File: config.mk
export PLATFORM = ihp-sg13g2
export DESIGN_NAME = alu_result_stage
export DESIGN_NICKNAME = d
export VERILOG_FILES = /design/src/rtl/alu_result_stage.sv
export SDC_FILE = /design/constraint.sdc
export NUM_CORES = 1
export LEC_CHECK = 0
export BUFFER_PORTS_ARGS = -buffer_cell sg13g2_buf_4
export CORE_AREA = 18 18 114 117
export DETAILED_ROUTE_END_ITERATION = 12
export DIE_AREA = 0 0 132 135
export PLACE_DENSITY = 0.59
export RECOVER_POWER = 100
export SLEW_MARGIN = 25
export SYNTH_ARGS = -nofsm -noshare
export SYNTH_HDL_FRONTEND = slang
export SYNTH_SLANG_ARGS = --single-unit
File: constraint.sdc
create_clock -name clk -period 1.4 [get_ports clk]
set_clock_uncertainty 0.05 [all_clocks]
set_input_delay 0.14 -clock clk [delete_from_list [all_inputs] [get_ports clk]]
set_output_delay 0.14 -clock clk [all_outputs]
set_load 0.1 [all_outputs]
File: src/rtl/alu_result_stage.sv
// Registered ALU result stage: derives Z/N/C/V at accept time and hands
// result+flags downstream through a 2-entry skid buffer (registered in_ready).
module alu_result_stage #(
    parameter int N     = 4,
    parameter int CNT_W = 16
) (
    input  logic             clk,
    input  logic             rst,
    input  logic             in_valid,
    output logic             in_ready,
    input  logic [N-1:0]     sum,
    input  logic             carry_out,
    input  logic             a_msb,
    input  logic             b_msb,
    input  logic [1:0]       alu_control,
    output logic             out_valid,
    input  logic             out_ready,
    output logic [N-1:0]     result,
    output logic             flag_z,
    output logic             flag_n,
    output logic             flag_c,
    output logic             flag_v,
    output logic             sticky_v,
    input  logic             clear_sticky,
    output logic [CNT_W-1:0] result_count
);

    typedef enum logic [1:0] {
        EMPTY = 2'd0,
        HOLD  = 2'd1,
        FULL  = 2'd2
    } state_t;

    typedef struct packed {
        logic [N-1:0] res;
        logic         z;
        logic         n;
        logic         c;
        logic         v;
    } word_t;

    state_t state, state_nx;
    word_t  main_q, skid_q, word_in;
    logic   accept, emit;
    logic   load_main, load_skid, pop_skid;

    assign in_ready  = (state != FULL);
    assign out_valid = (state != EMPTY);
    assign accept    = in_valid && in_ready;
    assign emit      = out_valid && out_ready;

    // b_msb is the user operand bit, so the SUB overflow test uses a != b
    always_comb begin
        word_in     = '0;
        word_in.res = sum;
        word_in.z   = (sum == '0);
        word_in.n   = sum[N-1];
        case (alu_control)
            2'b00: begin
                word_in.c = carry_out;
                word_in.v = (a_msb == b_msb) && (sum[N-1] != a_msb);
            end
            2'b01: begin
                word_in.c = carry_out;
                word_in.v = (a_msb != b_msb) && (sum[N-1] != a_msb);
            end
            default: begin
                word_in.c = 1'b0;
                word_in.v = 1'b0;
            end
        endcase
    end

    always_comb begin
        state_nx  = state;
        load_main = 1'b0;
        load_skid = 1'b0;
        pop_skid  = 1'b0;
        case (state)
            EMPTY: begin
                if (accept) begin
                    state_nx  = HOLD;
                    load_main = 1'b1;
                end
            end
            HOLD: begin
                if (accept && emit) begin
                    load_main = 1'b1;
                end else if (accept) begin
                    state_nx  = FULL;
                    load_skid = 1'b1;
                end else if (emit) begin
                    state_nx = EMPTY;
                end
            end
            FULL: begin
                if (emit) begin
                    state_nx = HOLD;
                    pop_skid = 1'b1;
                end
            end
            default: state_nx = EMPTY;
        endcase
    end

    always_ff @(posedge clk) begin
        if (rst) begin
            state        <= EMPTY;
            main_q       <= '0;
            skid_q       <= '0;
            sticky_v     <= 1'b0;
            result_count <= '0;
        end else begin
            state <= state_nx;
            if (load_main) begin
                main_q <= word_in;
            end else if (pop_skid) begin
                main_q <= skid_q;
            end
            if (load_skid) begin
                skid_q <= word_in;
            end
            // a new overflow beats a simultaneous clear
            if (accept && word_in.v) begin
                sticky_v <= 1'b1;
            end else if (clear_sticky) begin
                sticky_v <= 1'b0;
            end
            if (accept) begin
                result_count <= result_count + CNT_W'(1);
            end
        end
    end

    assign result = main_q.res;
    assign flag_z = main_q.z;
    assign flag_n = main_q.n;
    assign flag_c = main_q.c;
    assign flag_v = main_q.v;

endmodule

# Word-level counts from Yosys, hierarchy flattened
# Index checks and enable logic that the tools add are counted.
# classes
n_addsub	1
n_eq_ne	11
muxes	18
reduce_logical	13
# op_table
operator	n
$add A16 B1 Y16 const B	1
$mux W8	2
$mux W2	5
$mux W1	8
$ne A2 B2 Y1 const B	4
$logic_and A1 B1 Y1	6
$pmux W2 S3	1
$reduce_bool A2 Y1	3
$eq A2 B1 Y1 const B	2
$logic_not A2 Y1	2
$logic_not A4 Y1	1
$pmux W2 S2	1
$reduce_and A4 Y1	1
$ne A3 B3 Y1 const B	1
$eq A2 B2 Y1 const B	1
$ne A1 B1 Y1	2
$pmux W1 S2	1
$eq A1 B1 Y1	1
# word_totals
register_bits	35
out_inout_bits	27
word_cells	56

# Depth between registers and ports, before layout
# Gate-level depths: netlist (run 1).
# logic_depth
ltp_word	6
depth_mapped	7
depth_no_buf	5

# Worst setup path after synthesis (run 1)
# OpenSTA, ideal clock, no wires.
# synth_path
kind	flip-flop to flip-flop
startpoint	register result_count[1]
endpoint	register result_count[7]
arrival_time_ns	1.263
slack_ns	-0.038
path_stages_with_launch	7
path_buffers	2
period_less_slack_ns	1.438
cell_sequence	dfrbpq_1 and4_1 nand4_1 buf_4 buf_16 or3_1 a21oi_2
# synth_between
elab_chain_cells	1
# synth_rtl
element	line	text
from (decl)	25	output logic [CNT_W-1:0] result_count
from (signal assigned)	130	result_count <= result_count + CNT_W'(1);
$add A16 B1 Y16	130	
# No other way between the ends.
# A chain may end at the register's enable or synchronous reset.

# Final worst setup path (run 1)
# layout_path
startpoint	register state[1]
endpoint	register result_count[15]
# layout_between
elab_chain_cells	2
# layout_rtl
element	line	text
from (decl)	42	state_t state, state_nx;
from (signal assigned)	114	state <= state_nx;
$ne A2 B2 Y1	47	assign in_ready = (state != FULL);
$logic_and A1 B1 Y1	49	assign accept = in_valid && in_ready;
# No other way between the ends.

==> summary.txt, run 1 <==
Logic synthesis
  • Ys Warns: 1
  • Compound-gate portion of the synthesized area: 0.125
  • Avg Cell Area, Syn: 17.0 sq um
  • Simple-gate share of the synthesized area: 0.238
  • Sequential share of the synthesized area: 0.517
  • Synth top area share: 0.517
  • Top post-synthesis cells by area: dfrbpq_1 52%, a21oi_1 6.7%, nand2_1 5.8%
  • Synth Cell Area: 0.00313 sq mm
  • Count of cell types in the netlist: 32
  • Post-Synthesis Cells: 184
  • FF+latch count, synth: 33
  • Xor-xnor portion of the synthesized cell area: 0.0371
  • Synth area leader: dfrbpq_1
  • Main combinational cell family by area after synthesis: simple AND/OR/NAND/NOR gates
  • Post-synthesis mux area share: 0.0232

Timing
  • Highest Clock Rate: 819 MHz
  • Crit share post-route: 0.872
  • Setup TNS: 0 ns
  • Worst-Margin Slew: 0.429 ns
  • Hold Fails Final Rpt: 0
  • Slew HR: 0.829
  • RSZ-0062 raised after global routing: false
  • Setup violations, final: 0
  • Count of final max-slew check failures: 0
  • Max-fanout violation count: 0
  • Final min period: 1.22 ns
  • WHS: 0.0265 ns

Final layout
  • Area Growth Syn to Fin: 22.7%
  • Non-filler cells in the finished layout: 272
  • # diodes: 0
  • Share of layout cells above drive strength 1: 0.121
  • Commonest cells after routing, fill and taps aside: 38 x buf_1, 33 x tiehi, 30 x dfrbpq_1, 25 x nand2_1, 24 x a21oi_1
  • Fin nets: 281
  • Most common cell after layout, fill and taps aside: buf_1
  • Layout Utilization: 0.425

Power and ir drop
  • Total power: 2.00 mW
  • PD cells: 521 mW/mm^2
  • Leakage: 333 nW
  • Max VDD drop: 5.27 mV

Clock tree
  • CTS sink count: 33
  • Total CTS buffers: 9
  • CTS tree: done
  • Worst-path clk slew: 0.04 ns
  • Worst-Skew Late Latency: 0.23 ns
  • Post-CTS Setup Bufs: 0
  • Clock Tree Root: buf_4
  • CTS Buffer Depth: 2
  • CTS H-tree depth: 3
  • CTS hold repair buffers: 0

Die
  • Initial core utilization: 0.347
  • Core area: 0.00903 sq mm
  • Die area: 0.0178 sq mm
  • Die height: 135 microns
  • Tapcell count: 0
  • Die width: 132 microns
  • Ports: 41
  • Site Rows: 25

GRT
  • Vias in the first global route: 1,529
  • GRT Total Usage: 0.0481
  • Largest net degree at the start of global routing: 9
  • Initial antenna violation count: 0
  • Grt total ovfl: 0
  • Global-route wire length before repair: 9440 microns

Worst hold path
  • Hold path startpoint: out_ready
  • Min-Delay Path Class: in -> reg
  • Hold Crit Endpoint: state[1]$_SDFFE_PP0P_
  • Hold depth: 2

Setup path
  • Worst Path Max Fanout: 7
  • Crit path DAT: 1.28 ns
  • FF-to-FF path depth: 6
  • R2r setup slk: 0.18 ns
  • Reg-to-Reg End: result_count[15]$_SDFFE_PP0P_
  • CP Data Required Time: 1.46 ns
  • Startpoint Class: flop
  • Critical Setup Path Class: reg -> reg
  • CP delay by family, top: simple AND/OR/NAND/NOR gates
  • Crit-path slowest cell: nand4_1
  • WP buf/inv: 2
  • Max incr delay on CP: 0.23 ns
  • Reg-to-Reg Start: state[1]$_SDFFE_PP0P_
  • Cell Chain, Critical Path: nor2b_2, inv_2, nand4_1, buf_1, nor3_1, mux2_1
  • Endpoint class of the critical path: flop

Route
  • Initial drt markers: 57
  • Metal4 WL post-DR: 15 microns
  • Vias post-DR: 1,417
  • Routed WL per cell: 21.0 microns
  • Drt first pass iters: 4
  • Post-Route WL: 5710 microns
  • DRC: 0
  • Number of routed nets with antenna violations: 0
  • Vias per cell: 5.21
  • WL Metal2: 3030 microns
  • DR WL Metal3: 2660 microns

Outcome
  • Status: finished clean

Placed design
  • Hpwl dp: 4410 microns
  • RD Place Congestion: 0.501
  • Inst Count DP: 256
  • Port bufs: 40

Job
  • # Max-Cap Violations: 0
==> per-stage QoR <==
stage,instance area [sq um],setup WS [ns]
final,3840,0.180
after global routing,3840,0.0320
after CTS,4060,0.124
after detailed placement,3890,0.128
after global placement,3890,0.115
after floorplan,3370,0.00754
==> how the worst max path moves through the flow <==
stage                                 start                             to  slack (ns)  cells after the start
2_1_floorplan  result_count[7]$_SDFFE_PP0P_  result_count[15]$_SDFFE_PP0P_       0.008                      5
3_3_place_gp                       in_valid  result_count[10]$_SDFFE_PP0P_        0.12                      6
3_5_place_dp                       in_valid   result_count[9]$_SDFFE_PP0P_        0.13                      6
4_1_cts        result_count[1]$_SDFFE_PP0P_  result_count[10]$_SDFFE_PP0P_        0.12                      5
5_1_grt               state[1]$_SDFFE_PP0P_  result_count[15]$_SDFFE_PP0P_        0.03                      6
6_report              state[1]$_SDFFE_PP0P_  result_count[15]$_SDFFE_PP0P_        0.18                      6
==> state kept, by name, summed over array words and instances (netlist names) <==
register      cells
skid_q            7
flag_z            1
state             2
flag_c            1
result_count     16
result            4
sticky_v          1
flag_v            1
==> worst reg2reg max path: cells and delay by family (launching register included) <==
kind | cells | stage delay, ns
and+or+nand+nor | 3 | 0.48
buffers and inverters | 2 | 0.22
DFF | 1 | 0.18
muxes | 1 | 0.18
==> layout make-up <==
| cell class | instances | area, sq um |
|---|---|---|
| fill | 582 | 5190 |
| tie | 33 | 240 |
| timing repair buffer | 51 | 464 |
| clock buffer | 9 | 131 |
| clock inverter | 7 | 38.1 |
| multi-input combinational | 132 | 1300 |
| sequential | 33 | 1620 |
| inverter | 7 | 39.9 |
==> cells by family (layout without fill, tap and decap cells) <==
| family | Yosys count | after routing |
|---|---|---|
| mux | 4 | 4 |
| buf+inv | 18 | 74 |
| flops | 33 | 33 |
| compound gates | 41 | 41 |
| simple gates | 79 | 79 |
| other cells | 1 | 33 |
| xor+xnor | 8 | 8 |
==> timing repair <==
action                                  in CTS  in global routing
gates resized for setup                      0                  0
endpoints found under the setup margin       0                  1
endpoints found under the hold margin        0                  0
==> report_power, final <==
group          internal [mW]  total, mW  switching, mW
Clock                  0.250      0.489          0.239
Sequential              1.30       1.32         0.0103
Combinational         0.0533      0.197          0.144
Total                   1.61       2.00          0.393
==> metal layers <==
layer,up-vias,GRT usage,share of wire
Metal1,802,-,-
Metal3,6,0.0767,0.47
Metal4,0,0,0.0026
Metal5,-,0,0
Metal2,609,0.122,0.53
==> synth_stat cells, drive strengths merged <==
cell,number
nor2b,7
mux2,4
nand3,6
xnor2,2
a21oi,24
nor3,4
dfrbpq,33
or2,2
nand2,25
nand3b,3
o21ai,10
and3,1
nor4,1
or3,6
and2,4
inv,7
buf,11
tiehi,1
a22oi,7
nand4,5
nor2,10
and4,2
nand2b,3
xor2,6
(Power assumes the default switching activity.)
==> run 2: changes to the inputs <==
- CELL_PAD_IN_SITES_DETAIL_PLACEMENT: default -> 1
- CELL_PAD_IN_SITES_GLOBAL_PLACEMENT: default -> 2
- CORE_AREA: 18 18 114 117 -> 22 22 118 121
- DIE_AREA: 0 0 132 135 -> 0 0 140 143
- PLACE_DENSITY: 0.59 -> 0.82
==> run 2 against run 1 <==
Combinational power hardly changed. Die area is 12% higher. Flip-flop and latch count stayed put. Register-to-register slack worse by 0.04 ns. Critical path type unchanged. Highest routed layer unchanged.
==> summary.txt, run 2 (synthesis gave the netlist of run 1 again) <==
Outcome
  • Status: finished clean

Power and ir drop
  • Max VDD drop: 4.05 mV (-23%)
  • Leakage: 332 nW (-0.32%)
  • Total power: 2.01 mW (+0.48%)
  • PD cells: 523 mW/mm^2 (+0.34%)

Clock tree
  • CTS H-tree depth: 3 (unchanged)
  • Total CTS buffers: 9 (unchanged)
  • Worst-path clk slew: 0.04 ns (about the same)
  • Post-CTS Setup Bufs: 0 (unchanged)
  • CTS tree: done
  • CTS hold repair buffers: 0 (unchanged)
  • Clock Tree Root: buf_4
  • Post-cts resize count: 0 (unchanged)
  • CTS Buffer Depth: 2 (unchanged)
  • Worst-Skew Late Latency: 0.22 ns (about the same)
  • CTS sink count: 33 (unchanged)

Route
  • DRC: 0 (unchanged)
  • Number of routed nets with antenna violations: 0 (unchanged)
  • Routed WL per cell: 22.9 microns (+9.4%)
  • Vias per cell: 5.33 (+2.3%)
  • Initial drt markers: 108 (+89%)
  • Vias post-DR: 1,439 (+1.6%)
  • Post-Route WL: 6200 microns (+8.6%)
  • Drt first pass iters: 2 (-2)

GRT
  • Initial antenna violation count: 0 (unchanged)
  • GRT Total Usage: 0.0463 (-0.00185)
  • Vias in the first global route: 1,561 (+2.1%)
  • Global-route wire length before repair: 9900 microns (+4.9%)
  • Grt total ovfl: 0 (unchanged)
  • Largest net degree at the start of global routing: 9 (unchanged)

Timing
  • Setup TNS: 0 ns (unchanged)
  • Slew HR: 0.827 (-0.00184)
  • Count of final max-slew check failures: 0 (unchanged)
  • Crit share post-route: 0.898 (+0.0260)
  • Highest Clock Rate: 796 MHz (-2.9%)
  • Final WS setup: 0.143 ns (-0.0364 ns)
  • Worst-Margin Slew: 0.434 ns (+0.00461 ns)
  • Max-fanout violation count: 0 (unchanged)
  • RSZ-0062 raised after global routing: false
  • Final min period: 1.26 ns (+0.0364 ns)
  • Hold Fails Final Rpt: 0 (unchanged)
  • Setup violations, final: 0 (unchanged)

Setup path
  • Crit-path slowest cell: dfrbpq_1
  • Max incr delay on CP: 0.23 ns (about the same)
  • Worst Path Max Fanout: 7 (unchanged)
  • Crit path DAT: 1.31 ns (+0.03 ns)
  • Critical Setup Path Class: reg -> reg
  • CP Data Required Time: 1.46 ns (about the same)
  • Cell Chain, Critical Path: nor2b_2, inv_2, nand4_1, buf_2, nor3_2, mux2_1
  • Startpoint Class: flop
  • Endpoint class of the critical path: flop

Die
  • Die height: 143 microns (+5.9%)
  • Core area: 0.00939 sq mm (+4.0%)
  • Site Rows: 26 (+4.0%)
  • Die area: 0.0200 sq mm (+12%)
  • Tapcell count: 0 (unchanged)
  • Initial core utilization: 0.333 (-0.0133)
  • Ports: 41 (unchanged)
  • Die width: 140 microns (+6.1%)

Final layout
  • Largest register FFs: 16 (unchanged)
  • Fin nets: 279 (-0.71%)
  • Share of layout cells above drive strength 1: 0.141 (+0.0194)
  • # diodes: 0 (unchanged)
  • Commonest cells after routing, fill and taps aside: 33 x tiehi, 33 x buf_1, 30 x dfrbpq_1, 25 x nand2_1, 24 x a21oi_1
  • Layout Utilization: 0.410 (-0.0158)
  • Non-filler cells in the finished layout: 270 (-0.74%)
  • Most flops, register: result_count
  • Area Growth Syn to Fin: 22.8%

Placed design
  • Inst Count DP: 254 (-0.78%)
  • RD Place Congestion: 0.544 (+8.5%)
  • Post-Place Setup Slack: 0.133 ns (+0.00494 ns)
  • Hpwl dp: 4810 microns (+9.1%)
  • Port bufs: 40 (unchanged)

Job
  • # Max-Cap Violations: 0 (unchanged)

Worst hold path
  • Min-Delay Path Class: in -> reg
run 2: cell count changes in the layout (fill, tap and decap cells not counted):
cell / delta
nor3_1: -2
buf_1: -5
nor3_2: +2
buf_2: +3
run 2: power by group:
group / total, mW / switching, mW / internal, mW
sequential: 1.32 / 0.0124 / 1.30
clock: 0.499 / 0.248 / 0.250
combinational: 0.195 / 0.142 / 0.0527
total: 2.01 / 0.403 / 1.61
run 2: critical path: cells and delay by family (launching register included):
family	cells	cell delay, ns
AND/OR/NAND/NOR	3	0.44
buffers and inverters	2	0.25
flip-flops	1	0.23
multiplexers	1	0.17
run 2: final cells by class:
cell class                      count  area, sq um
Clock inverter                      7         38.1
Clock buffer                        9          131
Multi-Input combinational cell    132         1320
Fill cell                         692         5540
Timing Repair Buffer               49          455
Tie cell                           33          240
Sequential cell                    33         1620
Inverter                            7         39.9
run 2: final timing paths:
path / from / endpoint / slack, ns / depth (start not counted)
max: state[1]$_SDFFE_PP0P_ / result_count[15]$_SDFFE_PP0P_ / 0.14 / 6
min: out_ready / state[1]$_SDFFE_PP0P_ / 0.03 / 2
max reg2reg: state[1]$_SDFFE_PP0P_ / result_count[15]$_SDFFE_PP0P_ / 0.14 / 6
min reg2reg: result[2]$_SDFFE_PP0P_ / result[2]$_SDFFE_PP0P_ / 0.25 / 2
run 2: layer usage:
metal	GRT usage	wire length [microns]
Metal3	0.0648	2550
Metal2	0.129	3610
Metal5	0	0
Metal4	0	29
run 2: through the flow:
step	cell area, sq um	hold slack, ns
floorplan	3370	0.149
global placement	3880	0.237
detailed placement	3880	0.242
CTS	4040	0.0263
global route	3840	0.0157
finish	3840	0.0322
==> run 3: changes to the inputs <==
- ABC_CLOCK_PERIOD_IN_PS: default -> 1400
- REMOVE_ABC_BUFFERS: default -> 1
==> run 3 against run 2 <==
Final cell count increased by 1.5%. Register-to-register slack about the same. Core utilization increased by 0.058 points. Sequential share of layout area decreased by 0.20 points. Non-clock buffer count increased by 4. Die area unchanged. Sequential power about the same. Fmax increased by 1.1%. Critical path type unchanged. Highest routed layer unchanged.
==> summary.txt, run 3 (synthesis gave the netlist of run 1 again) <==
Timing
  • Crit share post-route: 0.888 (-0.00997)
  • Final min period: 1.24 ns (-0.0140 ns)
  • Slew HR: 0.827 (about the same)
  • Highest Clock Rate: 805 MHz (+1.1%)
  • Max-fanout violation count: 0 (unchanged)
  • Worst-Margin Slew: 0.433 ns (-0.00116 ns)
  • Count of final max-slew check failures: 0 (unchanged)
  • Hold Fails Final Rpt: 0 (unchanged)
  • Setup violations, final: 0 (unchanged)
  • RSZ-0062 raised after global routing: false
  • WHS: 0.0295 ns (-0.00271 ns)

GRT
  • Initial antenna violation count: 0 (unchanged)
  • Vias in the first global route: 1,611 (+3.2%)
  • Grt total ovfl: 0 (unchanged)
  • Global-route wire length before repair: 9960 microns (+0.65%)
  • GRT Total Usage: 0.0464 (+0.000103)
  • Largest net degree at the start of global routing: 9 (unchanged)

Setup path
  • CP Data Required Time: 1.46 ns (about the same)
  • Max incr delay on CP: 0.25 ns (+0.02 ns)
  • Crit-path slowest cell: dfrbpq_1
  • Crit path DAT: 1.30 ns (about the same)
  • Critical Setup Path Class: reg -> reg
  • Worst Path Max Fanout: 7 (unchanged)
  • Cell Chain, Critical Path: nor2b_2, inv_2, nand4_1, buf_1, nor3_1, mux2_1
  • Endpoint class of the critical path: flop
  • WP buf/inv: 2 (unchanged)
  • Startpoint Class: flop
  • CP delay by family, top: simple AND/OR/NAND/NOR gates

Clock tree
  • Total CTS buffers: 9 (unchanged)
  • CTS tree: done
  • Worst-Skew Late Latency: 0.22 ns (about the same)
  • CTS sink count: 33 (unchanged)
  • Worst-path clk slew: 0.04 ns (about the same)
  • Clock Tree Root: buf_4
  • CTS Buffer Depth: 2 (unchanged)
  • CTS H-tree depth: 3 (unchanged)
  • Post-cts resize count: 0 (unchanged)

Final layout
  • Most flops, register: result_count
  • Layout Utilization: 0.410 (+0.000580)
  • Fillers: 687 (-0.72%)
  • Fin nets: 283 (+1.4%)
  • Share of layout cells above drive strength 1: 0.106 (-0.0349)
  • # diodes: 0 (unchanged)
  • Most common cell after layout, fill and taps aside: buf_1
  • Largest register FFs: 16 (unchanged)
  • Post-route cell area: 0.00385 sq mm (+0.14%)
  • Area Growth Syn to Fin: 23.0%
  • Commonest cells after routing, fill and taps aside: 40 x buf_1, 33 x dfrbpq_1, 33 x tiehi, 25 x nand2_1, 24 x a21oi_1

Die
  • Die width: 140 microns (unchanged)
  • Die area: 0.0200 sq mm (unchanged)
  • Core area: 0.00939 sq mm (unchanged)
  • Ports: 41 (unchanged)
  • Initial core utilization: 0.333 (unchanged)
  • Tapcell count: 0 (unchanged)
  • Die height: 143 microns (unchanged)
  • Site Rows: 26 (unchanged)

Route
  • Vias per cell: 5.18 (-2.9%)
  • Drt first pass iters: 4 (+2)
  • Number of routed nets with antenna violations: 0 (unchanged)
  • Post-Route WL: 6150 microns (-0.66%)
  • Initial drt markers: 62 (-43%)
  • Vias post-DR: 1,418 (-1.5%)
  • Routed WL per cell: 22.5 microns (-2.1%)
  • DRC: 0 (unchanged)

Placed design
  • Hpwl dp: 4940 microns (+2.5%)
  • RD Place Congestion: 0.541 (-0.46%)
  • Port bufs: 40 (unchanged)
  • Post-DP Area: 0.00389 sq mm (+0.33%)

Outcome
  • Status: finished clean

Job
  • # Max-Cap Violations: 0 (unchanged)

Power and ir drop
  • Max VDD drop: 3.01 mV (-26%)
  • PD cells: 521 mW/mm^2 (-0.34%)
  • Leakage: 334 nW (+0.46%)

Worst hold path
  • Min-Delay Path Class: in -> reg
[run 3: layout make-up]
type	count	area, sq um	share of cell area
Clock buffer	9	131	0.0339
Clock inverter	7	38.1	0.00990
Inverter	7	39.9	0.0104
Multi-Input combinational cell	132	1300	0.339
Sequential cell	33	1620	0.420
Tie cell	33	240	0.0622
Timing Repair Buffer	53	481	0.125
[run 3: stage by stage]
step	worst slack, ns	std cells	TNS [ns]	power, mW
after detailed placement	0.162	257	0	1.55
after floorplan	-0.424	205	-3.90	1.46
after global placement	0.203	257	0	1.55
after global routing	0.0548	274	0	2.09
after CTS	0.155	273	0	2.05
final	0.157	274	0	2.01
[run 3: path summary, 6_finish.rpt]
check                                             from                             to  slack, ns  cells past startpoint
worst max register to register   state[0]$_SDFFE_PP0P_  result_count[15]$_SDFFE_PP0P_       0.16                      6
worst max-delay path             state[0]$_SDFFE_PP0P_  result_count[15]$_SDFFE_PP0P_       0.16                      6
worst min-delay path                         out_ready          state[1]$_SDFFE_PP0P_       0.03                      2
worst min register to register  skid_q[5]$_SDFFE_PP0P_         skid_q[5]$_SDFFE_PP0P_       0.25                      2
[run 3: where the power goes]
group	switching [mW]	internal (mW)	total [mW]
clock	0.243	0.250	0.493
combinational	0.146	0.0543	0.201
sequential	0.0101	1.30	1.31
total	0.399	1.61	2.01
[run 3: repair_timing]
item                                   4_1_cts  5_1_grt
setup buffers                                0        0
endpoints found under the hold margin        0        1
hold buffers                                 0        1
[run 3: metal layers]
| layer | wire length (microns) | vias to the layer above | global-route usage |
|---|---|---|---|
| Metal5 | 0 | - | 0 |
| Metal4 | 26 | 0 | 0 |
| Metal3 | 2880 | 8 | 0.0738 |
| Metal2 | 3250 | 616 | 0.118 |
| Metal1 | - | 794 | - |
[run 3: worst reg2reg max path, stage by stage, from the launching register on]
cell and delay, ns:
dfrbpq_1 0.25, nor2b_2 0.09, inv_2 0.08, nand4_1 0.18
buf_1 0.16, nor3_1 0.14, mux2_1 0.19
